==> config.mk <==
export PLATFORM = ihp-sg13g2
export DESIGN_NAME = seg_scan_ctrl
export DESIGN_NICKNAME = d
export VERILOG_FILES = /design/src/rtl/seg_pkg.sv /design/src/rtl/refresh_tick_gen.sv /design/src/rtl/seg_scan_ctrl.sv
export SDC_FILE = /design/constraint.sdc
export NUM_CORES = 1
export LEC_CHECK = 0
export BUFFER_PORTS_ARGS = -buffer_cell sg13g2_buf_2
export CORE_ASPECT_RATIO = 0.5
export CORE_UTILIZATION = 30
export CTS_CLUSTER_DIAMETER = 60
export DETAILED_ROUTE_END_ITERATION = 10
export GPL_TIMING_DRIVEN = 1
export PLACE_DENSITY_LB_ADDON = 0.1
export SETUP_SLACK_MARGIN = 0.5
export SYNTH_ARGS = -nofsm -noshare
export SYNTH_HDL_FRONTEND = slang
export SYNTH_SLANG_ARGS = --single-unit
==> constraint.sdc <==
create_clock -name clk -period 4.4 [get_ports clk]
set_clock_uncertainty 0.2 [all_clocks]
set_input_delay 1.1 -clock clk [delete_from_list [all_inputs] [get_ports clk]]
set_output_delay 1.1 -clock clk [all_outputs]
set_load 0.02 [all_outputs]
==> src/rtl/seg_pkg.sv <==
// Shared constants for the seven-segment scan/decode path.
// Select encodings are common to the scan controller and the decode stage.
package seg_pkg;

  localparam logic [3:0] SEL_A    = 4'b1000;
  localparam logic [3:0] SEL_B    = 4'b0100;
  localparam logic [3:0] SEL_C    = 4'b0010;
  localparam logic [3:0] SEL_D    = 4'b0001;
  localparam logic [3:0] SEL_NONE = 4'b0000;

  // 100 MHz / 100000 = 1 kHz per digit slot
  localparam int DEFAULT_REFRESH_DIV = 100000;

  // Slots that are leading zeros; D is never suppressed.
  function automatic logic [3:0] lead_zero_mask(input logic [3:0] a,
                                                input logic [3:0] b,
                                                input logic [3:0] c);
    logic za, zab, zabc;
    za   = (a == 4'h0);
    zab  = za && (b == 4'h0);
    zabc = zab && (c == 4'h0);
    return {za, zab, zabc, 1'b0};
  endfunction

endpackage

==> src/rtl/refresh_tick_gen.sv <==
// Free-running divider producing a one-cycle tick every REFRESH_DIV enabled cycles.
// Holding the count at 0 while disabled gives a full dwell after re-enable.
module refresh_tick_gen #(
  parameter int REFRESH_DIV = seg_pkg::DEFAULT_REFRESH_DIV
) (
  input  logic clk,
  input  logic reset,
  input  logic enable,
  output logic tick
);

  localparam int DIV_W = $clog2(REFRESH_DIV);
  localparam logic [DIV_W-1:0] DIV_LAST = DIV_W'(REFRESH_DIV - 1);

  logic [DIV_W-1:0] div_cnt_q, div_cnt_d;

  assign tick = enable && (div_cnt_q == DIV_LAST);

  always_comb begin
    div_cnt_d = div_cnt_q + 1'b1;
    if (!enable || (div_cnt_q == DIV_LAST)) div_cnt_d = '0;
  end

  always_ff @(posedge clk or posedge reset) begin
    if (reset) div_cnt_q <= '0;
    else       div_cnt_q <= div_cnt_d;
  end

endmodule

==> src/rtl/seg_scan_ctrl.sv <==
// Four-digit scan controller: rotating one-hot select, frame-aligned value
// updates through a shadow register, and optional leading-zero blanking.
module seg_scan_ctrl
  import seg_pkg::*;
#(
  parameter int REFRESH_DIV = DEFAULT_REFRESH_DIV
) (
  input  logic        clk,
  input  logic        reset,
  input  logic        enable,
  input  logic [15:0] value_in,
  input  logic        load,
  input  logic        blank_en,
  output logic [3:0]  A,
  output logic [3:0]  B,
  output logic [3:0]  C,
  output logic [3:0]  D,
  output logic [3:0]  disp_sel,
  output logic        frame_done,
  output logic        pending
);

  logic        tick, fb;
  logic [3:0]  slot_q, slot_d;
  logic [15:0] disp_q, disp_d;
  logic [15:0] shadow_q, shadow_d;
  logic        pending_q, pending_d;
  logic        frame_done_q;

  refresh_tick_gen #(.REFRESH_DIV(REFRESH_DIV)) u_tick (
    .clk    (clk),
    .reset  (reset),
    .enable (enable),
    .tick   (tick)
  );

  assign fb = tick && (slot_q == SEL_D);

  always_comb begin
    slot_d    = tick ? {slot_q[0], slot_q[3:1]} : slot_q;
    disp_d    = disp_q;
    shadow_d  = shadow_q;
    pending_d = pending_q;
    // A load landing on the boundary bypasses the shadow entirely.
    if (fb) begin
      if (load)           disp_d = value_in;
      else if (pending_q) disp_d = shadow_q;
      pending_d = 1'b0;
    end else if (load) begin
      shadow_d  = value_in;
      pending_d = 1'b1;
    end
  end

  always_ff @(posedge clk or posedge reset) begin
    if (reset) begin
      slot_q       <= SEL_A;
      disp_q       <= '0;
      shadow_q     <= '0;
      pending_q    <= 1'b0;
      frame_done_q <= 1'b0;
    end else begin
      slot_q       <= slot_d;
      disp_q       <= disp_d;
      shadow_q     <= shadow_d;
      pending_q    <= pending_d;
      frame_done_q <= fb;
    end
  end

  assign {A, B, C, D} = disp_q;
  assign frame_done   = frame_done_q;
  assign pending      = pending_q;

  always_comb begin
    disp_sel = slot_q;
    if (!enable)
      disp_sel = SEL_NONE;
    else if (blank_en && ((slot_q & lead_zero_mask(disp_q[15:12], disp_q[11:8], disp_q[7:4])) != 4'h0))
      disp_sel = SEL_NONE;
  end

endmodule

==> ihp-sg13g2_excerpts/config.mk <==
# From ihp-sg13g2/config.mk (excerpt)
# The design's config.mk overrides what is set with ?=.
export DONT_USE_CELLS += \
sg13g2_lgcp_1 \
sg13g2_sighold \
sg13g2_slgcp_1 \
sg13g2_dfrbp_2
export MIN_ROUTING_LAYER    ?= Metal2
export MAX_ROUTING_LAYER    ?= Metal5
==> ihp-sg13g2_excerpts/tech.lef <==
# From ihp-sg13g2/lef/sg13g2_tech.lef (excerpt)
LAYER Metal2
  TYPE ROUTING ;
  DIRECTION VERTICAL ;
  PITCH 0.48 ;
  WIDTH 0.20 ;
END Metal2
LAYER Metal3
  TYPE ROUTING ;
  DIRECTION HORIZONTAL ;
  PITCH 0.42 ;
  WIDTH 0.20 ;
END Metal3
LAYER Metal4
  TYPE ROUTING ;
  DIRECTION VERTICAL ;
  PITCH 0.48 ;
  WIDTH 0.20 ;
END Metal4
LAYER Metal5
  TYPE ROUTING ;
  DIRECTION HORIZONTAL ;
  PITCH 0.42 ;
  WIDTH 0.20 ;
END Metal5
# From ihp-sg13g2/lef/sg13g2_stdcell.lef (excerpt)
SITE CoreSite
  CLASS CORE ;
  SIZE 0.48 BY 3.78 ;
END CoreSite
==> ihp-sg13g2_excerpts/setRC.tcl <==
# From ihp-sg13g2/setRC.tcl (excerpt)
# kohm/um and pF/um, for estimates until the routed wires are extracted.
set_layer_rc -layer Metal2 -resistance 2.53519E-03 -capacitance 1.69121E-04
set_layer_rc -layer Metal3 -resistance 1.54329E-03 -capacitance 1.82832E-04
set_layer_rc -layer Metal4 -resistance 6.31424E-04 -capacitance 1.66454E-04
set_layer_rc -layer Metal5 -resistance 6.84051E-04 -capacitance 8.57431E-05
set_wire_rc -signal -resistance 2.07259E-03 -capacitance 1.73072E-04
set_wire_rc -clock -resistance 2.48603E-03 -capacitance 1.44812E-04
==> ihp-sg13g2_excerpts/cells.lib <==
/* Excerpt of the cell library that the flow read, with its values unchanged. It holds, for a
   selection of cell families, the type with the most total area after synthesis (run 1). Some cells
   of the worst setup path after synthesis (run 1) are included. Delay tables are given for some
   arcs of that path, cut to the rows and columns near its slews and loads. Of an arc's conditions,
   only those that set its delay on the path are kept. Other cells, attributes and tables are
   omitted. */
/* ihp-sg13g2/lib/sg13g2_stdcell_typ_1p20V_25C.lib */
library (sg13g2_stdcell_typ_1p20V_25C) {
  delay_model : table_lookup;
  capacitive_load_unit (1,pf);
  leakage_power_unit : "1pW";
  time_unit : "1ns";
  voltage_unit : "1V";
  nom_temperature : 25;
  nom_voltage : 1.2;
  operating_conditions (sg13g2_stdcell_typ_1p20V_25C) {
    process : 1;
    temperature : 25;
    voltage : 1.2;
  }
  lu_table_template (TIMING_DELAY_7x7ds1) {
    variable_1 : input_net_transition;
    variable_2 : total_output_net_capacitance;
  }
  cell (sg13g2_and2_1) {
    area : 9.072;
    pin (X) {
      direction : "output";
      function : "(A*B)";
      timing () {
        related_pin : "A";
        timing_sense : positive_unate;
        timing_type : combinational;
        cell_fall (TIMING_DELAY_7x7ds1) {
          index_1 ("0.0186, 0.0966");
          index_2 ("0.001, 0.0234, 0.039");
          values ( \
            "0.0563805, 0.112298, 0.147222", \
            "0.0899375, 0.147249, 0.182314" \
          );
        }
      }
    }
    pin (A) {
      direction : "input";
      capacitance : 0.00254256;
    }
    pin (B) {
      direction : "input";
      capacitance : 0.00253612;
    }
  }
  cell (sg13g2_and3_1) {
    area : 12.7008;
    pin (X) {
      direction : "output";
      function : "(A*B*C)";
      timing () {
        related_pin : "C";
        timing_sense : positive_unate;
        timing_type : combinational;
        cell_rise (TIMING_DELAY_7x7ds1) {
          index_1 ("0.0966, 0.174");
          index_2 ("0.001, 0.0234, 0.039");
          values ( \
            "0.132, 0.208011, 0.252019", \
            "0.152779, 0.230248, 0.274508" \
          );
        }
      }
    }
    pin (A) {
      direction : "input";
      capacitance : 0.00253572;
    }
    pin (B) {
      direction : "input";
      capacitance : 0.00251441;
    }
    pin (C) {
      direction : "input";
      capacitance : 0.00252248;
    }
  }
  cell (sg13g2_dfrbpq_1) {
    area : 48.9888;
    cell_leakage_power : 510.516;
    pin (Q) {
      direction : "output";
      function : "IQ";
    }
    pin (CLK) {
      direction : "input";
      capacitance : 0.00276968;
    }
    pin (D) {
      direction : "input";
      capacitance : 0.00141962;
    }
    pin (RESET_B) {
      direction : "input";
      capacitance : 0.00508666;
    }
    ff (IQ,IQN) {
      clear : "RESET_B'";
      clocked_on : "CLK";
      next_state : "D";
    }
  }
  cell (sg13g2_mux2_1) {
    area : 18.144;
    cell_leakage_power : 246.339;
    pin (X) {
      direction : "output";
      function : "(!S*A0)+(S*A1)";
    }
    pin (A0) {
      direction : "input";
      capacitance : 0.00278055;
    }
    pin (A1) {
      direction : "input";
      capacitance : 0.00288461;
    }
    pin (S) {
      direction : "input";
      capacitance : 0.00505031;
    }
  }
  cell (sg13g2_nand2b_1) {
    area : 9.072;
    cell_leakage_power : 128.618;
    pin (Y) {
      direction : "output";
      function : "!(!A_N*B)";
    }
    pin (A_N) {
      direction : "input";
      capacitance : 0.00224218;
    }
    pin (B) {
      direction : "input";
      capacitance : 0.00302537;
    }
  }
  cell (sg13g2_nor2_1) {
    area : 7.2576;
    cell_leakage_power : 82.9235;
    pin (Y) {
      direction : "output";
      function : "!(A+B)";
    }
    pin (A) {
      direction : "input";
      capacitance : 0.00304068;
    }
    pin (B) {
      direction : "input";
      capacitance : 0.00291906;
    }
  }
  cell (sg13g2_o21ai_1) {
    area : 9.072;
    cell_leakage_power : 126.64;
    pin (Y) {
      direction : "output";
      function : "!((A1+A2)*B1)";
      timing () {
        related_pin : "B1";
        timing_sense : negative_unate;
        timing_type : combinational;
        when : "(!A1 * A2)";
        cell_rise (TIMING_DELAY_7x7ds1) {
          index_1 ("0.0186, 0.0966");
          index_2 ("0.001, 0.0234, 0.039");
          values ( \
            "0.0262113, 0.103863, 0.156151", \
            "0.049992, 0.147256, 0.200681" \
          );
        }
      }
    }
    pin (A1) {
      direction : "input";
      capacitance : 0.00337155;
    }
    pin (A2) {
      direction : "input";
      capacitance : 0.0033406;
    }
    pin (B1) {
      direction : "input";
      capacitance : 0.00320963;
    }
  }
}
Use of the excerpt's cells after synthesis (run 1):

Cells by type
* dfrbpq_1: count 55, total area 2694.4 um2
* mux2_1: count 19, total area 344.7 um2
* nor2_1: count 22, total area 159.7 um2
* nand2b_1: count 17, total area 154.2 um2
* o21ai_1: count 17, total area 154.2 um2
* and3_1: count 4, total area 50.8 um2
* and2_1: count 4, total area 36.3 um2
* types not in the excerpt (19): count 99, total area 982.9 um2
* total: count 237, total area 4577.2 um2

Worst setup path after synthesis (run 1), arc by arc:

Ideal clock, no wire load.

* path type: input-to-output
* arrival at the input port: 1.1000 ns

Arcs
* and2_1: pins A to X, edge in and out fall to fall, input transition 0.0000 ns, load 0.0059 pF, cell delay 0.0606 ns
* o21ai_1: pins B1 to Y, edge in and out fall to rise, input transition 0.0303 ns, load 0.0077 pF, cell delay 0.0540 ns
* and3_1: pins C to X, edge in and out rise to rise, input transition 0.1130 ns, load 0.0200 pF, cell delay 0.2011 ns

* arrival time: 1.4158 ns
* required time: 3.1000 ns
* slack: 1.6842 ns

==> results of run 1 <==
worst max-delay path, delay by kind of cell:
| kind | cells | cell delay, ps |
|---|---|---|
| AND/OR/NAND/NOR | 2 | 250 |
| buffers and inverters | 2 | 150 |
| AO/OA/AOI/OAI | 1 | 80 |
cell families after synthesis:
logic type | after synthesis
buffers and inverters | 27
flip-flops | 55
AO/OA/AOI/OAI | 33
AND/OR/NAND/NOR | 87
multiplexers | 19
XOR/XNOR | 16
where the power goes:
part / internal [W] / switching (W)
sequential: 0.000670 / 0.00000612
combinational: 0.0000225 / 0.0000202
clock: 0.000151 / 0.000119
total: 0.000844 / 0.000146
how the worst max path moves through the flow:
stage | endpoint | slack, ps | startpoint | depth (start not counted)
6_report | disp_sel[0] | 1520 | blank_en | 5
5_1_grt | disp_sel[0] | 1490 | blank_en | 5
4_1_cts | disp_sel[0] | 1510 | blank_en | 5
3_5_place_dp | disp_sel[0] | 1510 | blank_en | 5
3_3_place_gp | disp_sel[1] | 1530 | blank_en | 5
2_1_floorplan | disp_sel[0] | 1680 | blank_en | 3
state kept, by name (all words and copies together) (netlist names):
| register | flops |
|---|---|
| frame_done | 1 |
| shadow_q | 16 |
| u_tick.div_cnt_q | 17 |
| disp_q | 16 |
| pending | 1 |
| slot_q | 4 |
placed cells by master (no fill, tap or decap), drive strengths merged, types with 4 or more instances in the layout:
master	netlist	final
and2	4	4
buf	9	71
nor2	22	22
dfrbpq	55	55
nand3	8	8
inv	18	19
and3	4	4
nand2	9	9
nor2b	4	4
nand2b	17	17
mux2	19	19
a22oi	14	14
xor2	10	10
nor3	4	4
xnor2	6	6
nor4	4	4
o21ai	17	17
nand4	10	10
metrics by stage:
| stage | hold WS (ps) | instance area (µm²) | total power [W] | worst slack [ps] |
|---|---|---|---|---|
| CTS | 109 | 5230 | 0.000999 | 1510 |
| global route | 127 | 5230 | 0.00102 | 1490 |
| floorplan | 81.4 | 4580 | 0.000710 | 1680 |
| detailed placement | 95.5 | 5010 | 0.000725 | 1510 |
| finish | 103 | 5230 | 0.000990 | 1520 |
| global placement | 90.8 | 5010 | 0.000725 | 1530 |
layer usage:
layer	vias up	wire length [µm]	global-route usage, %
Metal5	-	0	0
Metal4	0	5	0
Metal3	2	3830	7.55
Metal2	841	4430	11.8
Metal1	989	-	-
area by class of cell:
| cell class | count | area [µm²] | share of cell area [%] |
|---|---|---|---|
| clock buffers | 9 | 212 | 4.06 |
| clock inverters | 1 | 5.44 | 0.104 |
| multi-input cells | 155 | 1690 | 32.4 |
| repair buffers | 62 | 526 | 10.1 |
| inverters | 18 | 98.0 | 1.87 |
| flip-flops and latches | 55 | 2690 | 51.5 |
==> results_dict.tcl, run 1 <==
set metrics [dict create \
    outcome "finished, final reports clean" \
    cts_tree "done" \
    die_w_um 210 \
    holdPathStages 2 \
    ys_types 26 \
    cp_slowest_cell "and3_1" \
    synth_cells 237 \
    wl_um 8260 \
    synth.area.mux_share_pct 7.53 \
    drv_fanout 0 \
    die-area_mm2 0.0257 \
    cts_resized 0 \
    slowest_delay_ps 160 \
    ant_nets 0 \
    synth_comb_area_leader "simple AND/OR/NAND/NOR gates" \
    worstReg2RegStart "u_tick.div_cnt_q[0]$_DFF_PP0_" \
    final_nets 322 \
    relSlewSlack_pct 86.5 \
    yosys-top-cells-area "dfrbpq_1, mux2_1, nor2_1" \
    crit_path_max_fanout 3 \
    grt_setup_unrepaired "false" \
    worstHoldPathType "register to register" \
    netlist_area_mm2 0.00458 \
    timing.rr.end "shadow_q[5]$_DFFE_PP0P_" \
    cts.htree.levels 3 \
    pin_count 43 \
    cpMostUsedCell "buf_2" \
    grt_pass1_vias 2090 \
    setup_viol 0 \
    antenna_found_initial 0 \
    clockRootBuffer "buf_8" \
    max-cap-violations 0 \
    hold_end "disp_q[1]$_DFFE_PP0P_" \
    ys_top_cells_by_count "dfrbpq_1, nor2_1, mux2_1" \
    min_period_ps 2880 \
    cp.required_ps 3100 \
    reg2reg_depth 7 \
    area_growth_pct 14.3 \
    clk_pin_slew_ps 30 \
    stdcell_count 300 \
    vias_per_cell 6.11 \
    die_y_um 122 \
    crit_path_start_kind "primary input" \
    peakVddDrop_mv 1.24 \
    fill_cells 945 \
    ys_warn_count 1 \
    grt_first_pass_wirelength_um 13300 \
    tightest_slew_ps 339 \
    globalRoute.totalOverflow 0 \
    drc 0 \
    dp.cells 290 \
    synth_top_cell_by_area "dfrbpq_1" \
    ys_seq_area_share_pct 58.9 \
    drt_iter0_drc 68 \
    yosys.area_share.simple_pct 17.2 \
    grt_usage_pct 4.67 \
    hold_viol 0 \
    p_leak_nw 600 \
    vias 1832 \
    synth_nets 258 \
    finalCritPeriodShare_pct 65.5 \
    synth-compound-area-share_pct 7.16 \
    synth_most_common_cell "dfrbpq_1" \
    taps 0 \
    ctsHoldBuffers 0 \
    wl_per_cell_um 27.5 \
    cts.sinks 55 \
    synth_top_cell_area_share_pct 58.9 \
    ys_seq_elements 55 \
    cts_max_path_buffers 2 \
    synth.avg_cell_area_um2 19.3 \
    grt_max_degree 9 \
    drive_gt1_share_pct 17.7 \
    antenna_cells 0 \
    place.gp.congestion 0.478 \
    fin_util_pct 36.1 \
    num_rows 22 \
    initial_core_util_pct 31.6 \
    cp-end-kind "output port" \
    rrSetupSlack_ps 2280 \
    cts_setup_buffers 0 \
    synth_top_flop_cell "dfrbpq_1" \
    arrival_ps 1580 \
    slew_viol_final 0 \
    setup_tns_ps 0 \
    synth_xor_area_share_pct 5.07 \
    hpwl_um 6220 \
    max_freq_mhz 347 \
    dr.pass1.iters 3 \
    cellPowerDensity_mw_per_mm2 189 \
    port_buffers 42 \
    hp-start "disp_q[1]$_DFFE_PP0P_" \
    cts_buffers 9 \
    core_area_mm2 0.0145 \
    crit_path_cell_trace "buf_2 -> and2_1 -> o21ai_1 -> and3_1 -> buf_2" \
    worstSetupPathType "primary input to output port" \
    clk_latency_ps 180 \
]
Power figures use the tool's default switching activity.
==> inputs of run 2 (changes only) <==
--- a/config.mk
+++ b/config.mk
@@ -5,6 +5,7 @@
 export SDC_FILE = /design/constraint.sdc
 export NUM_CORES = 1
 export LEC_CHECK = 0
+export ABC_AREA = 1
 export BUFFER_PORTS_ARGS = -buffer_cell sg13g2_buf_2
 export CORE_ASPECT_RATIO = 0.5
 export CORE_UTILIZATION = 30
==> constraint.sdc (replaced) <==
create_clock -name clk -period 2.48 [get_ports clk]
set_clock_uncertainty 0.2 [all_clocks]
set_input_delay 0.62 -clock clk [delete_from_list [all_inputs] [get_ports clk]]
set_output_delay 0.62 -clock clk [all_outputs]
set_load 0.02 [all_outputs]
==> results_dict.tcl, run 2 <==
set metrics [dict create \
    outcome "finished, final reports clean" \
    setup_viol 0 \
    ctsHoldBuffers 0 \
    synth_cells 256 \
    hold_viol 0 \
    final_cell_mix "dfrbpq_1, buf_2, nor2_1" \
    hp-start "u_tick.div_cnt_q[0]$_DFF_PP0_" \
    yosys-top-cells-area "dfrbpq_1, mux2_1, nor2_1" \
    tightest_slew_ps 252 \
    num_rows 22 \
    drv_fanout 0 \
    slew_viol_final 0 \
    clockRootBuffer "buf_8" \
    setup_tns_ps 0 \
    antenna_cells 0 \
    worstSetupPathType "primary input to output port" \
    synth.avg_cell_area_um2 17.6 \
    cellPowerDensity_mw_per_mm2 338 \
    dp_slack_ps 368 \
    clock_power_share_pct 26.6 \
    switching_share_pct 14.4 \
    wl_metal4_um 50 \
    crit_path_start_kind "primary input" \
    switchingPower_w 0.000259 \
    synth_top_cell_by_area "dfrbpq_1" \
    place.gp.congestion 0.469 \
    drt_iter0_drc 62 \
    p_int_w 0.00153 \
    regMostFlops "u_tick.div_cnt_q" \
    worstHoldPathType "register to register" \
    vias_per_cell 5.82 \
    drc 0 \
    ant_nets 0 \
    ys_warn_count 1 \
    relSlewSlack_pct 90.0 \
    cts_buffers 9 \
    dp.cells 310 \
    reg2reg_depth 10 \
    wl_um 7930 \
    cts_max_path_buffers 2 \
    pin_count 43 \
    final_nets 346 \
    stdcell_count 324 \
    arrival_ps 1250 \
    ys_types 20 \
    worstReg2RegStart "u_tick.div_cnt_q[0]$_DFF_PP0_" \
    crit_path_max_fanout 4 \
    clk_latency_ps 180 \
    timing.rr.end "u_tick.div_cnt_q[16]$_DFF_PP0_" \
    die_w_um 209 \
    netlist_area_mm2 0.00452 \
    die_y_um 122 \
    core_area_mm2 0.0144 \
    hpwl_um 6190 \
    largest_reg_flops 17 \
    dr.pass1.iters 4 \
    cp.required_ps 1660 \
    max-cap-violations 0 \
    grt_usage_pct 4.48 \
    hold_slack_ps 80.4 \
    grt_first_pass_wirelength_um 12600 \
    grt_setup_unrepaired "true" \
    max_freq_mhz 484 \
    hold_end "u_tick.div_cnt_q[0]$_DFF_PP0_" \
    pwr-share-seq_pct 68.5 \
    rrSetupSlack_ps 690 \
    top_regs "u_tick.div_cnt_q: 17 flops, disp_q: 16 flops, shadow_q: 16 flops" \
    cts.sinks 55 \
    wirelength_metal2_um 4590 \
    taps 0 \
    holdPathStages 1 \
    share_comb_of_total_power_pct 4.9 \
    peakVddDrop_mv 4.04 \
    clk_pin_slew_ps 30 \
    ys_top_cells_by_count "dfrbpq_1, nor2_1, inv_1" \
    synth_nets 277 \
    ys_seq_elements 55 \
    grt_max_degree 9 \
    multi_input_area_mm2 0.00163 \
    area_growth_pct 17.4 \
    dr_wl_metal3_um 3280 \
    cts_tree "done" \
    synth_top_cell_area_share_pct 59.6 \
    p_leak_nw 592 \
    seqCellArea_mm2 0.00269 \
    synth_top_flop_cell "dfrbpq_1" \
    cp-end-kind "output port" \
    drive_gt1_share_pct 19.8 \
    vias 1887 \
    fill_cells 932 \
    synth_most_common_cell "dfrbpq_1" \
    setup_ws_ps 413 \
    grt_pass1_vias 2020 \
    wl_per_cell_um 24.5 \
    globalRoute.totalOverflow 0 \
    final_common_cell "dfrbpq_1" \
    antenna_found_initial 0 \
    die-area_mm2 0.0254 \
    port_buffers 42 \
    ys_seq_area_share_pct 59.6 \
    min_period_ps 2070 \
    finalCritPeriodShare_pct 83.3 \
    initial_core_util_pct 31.4 \
    cts.htree.levels 3 \
]
==> run 2: cell count changes in the layout (fill, tap and decap cells not counted), sizes merged, moves of 9 or more <==
cell	previous run	this run
a22oi	14	0
a21oi	1	21
nor2	22	38
xor2	10	0
inv	19	28
nor3	4	18
==> run 2: final cells by class <==
| class | instances | area share, % |
|---|---|---|
| sequential | 55 | 50.8 |
| clock inverter | 1 | 0.103 |
| timing repair buffer | 66 | 11.2 |
| clock buffer | 9 | 4.00 |
| inverter | 27 | 3.04 |
| multi-input combinational | 166 | 30.8 |
==> run 2: worst max path at each step <==
stage                         from          end  slack [ps]  depth (start not counted)
after CTS                 blank_en  disp_sel[0]         390                          7
after global placement    blank_en  disp_sel[3]         370                          7
after global routing      blank_en  disp_sel[3]         360                          7
after floorplan           blank_en  disp_sel[0]         580                          5
final                     blank_en  disp_sel[3]         410                          7
after detailed placement  blank_en  disp_sel[1]         370                          7
==> run 2: stage by stage <==
step	utilization [%]	power [W]	cell area, µm²
2_1_floorplan	-	0.00129	4520
3_3_place_gp	34.6	0.00132	4990
3_5_place_dp	34.6	0.00133	4990
4_1_cts	36.5	0.00181	5250
5_1_grt	36.8	0.00185	5300
6_report	36.8	0.00179	5300
==> run 2: power groups by stage <==
stage / sequential, W / combinational, W / clock, W
final: 0.00123 / 0.0000874 / 0.000476
after CTS: 0.00123 / 0.0000885 / 0.000491
after floorplan: 0.00124 / 0.0000550 / 0
after detailed placement: 0.00124 / 0.0000852 / 0
after global placement: 0.00124 / 0.0000836 / 0
after global routing: 0.00123 / 0.0000966 / 0.000526
==> run 2: worst max-delay path, cell delays in order <==
cell and delay (ps):
buf_16 50, inv_8 20, nor3_2 60, nand3_1 110, o21ai_1 200, nor2_1 80
buf_2 110
==> run 2: repair_timing <==
action                                  4_1_cts  5_1_grt
gates resized for setup                       5        4
pin swaps                                     5        4
setup buffers                                 0        4
endpoints found under the setup margin        4       29
==> run 2: cells by family after synthesis <==
group | Yosys count | share of synthesized area [%]
AO/OA/AOI/OAI | 43 | 8.63
buffers and inverters | 35 | 4.54
flip-flops | 55 | 59.6
multiplexers | 16 | 6.43
AND/OR/NAND/NOR | 107 | 20.8
==> run 2: per-layer routing <==
layer	vias to the layer above	track usage, %	part of all wire, %
Metal1	1043	-	-
Metal2	828	11.5	58
Metal3	16	6.97	41
Metal4	0	0	0.63
Metal5	-	0	0
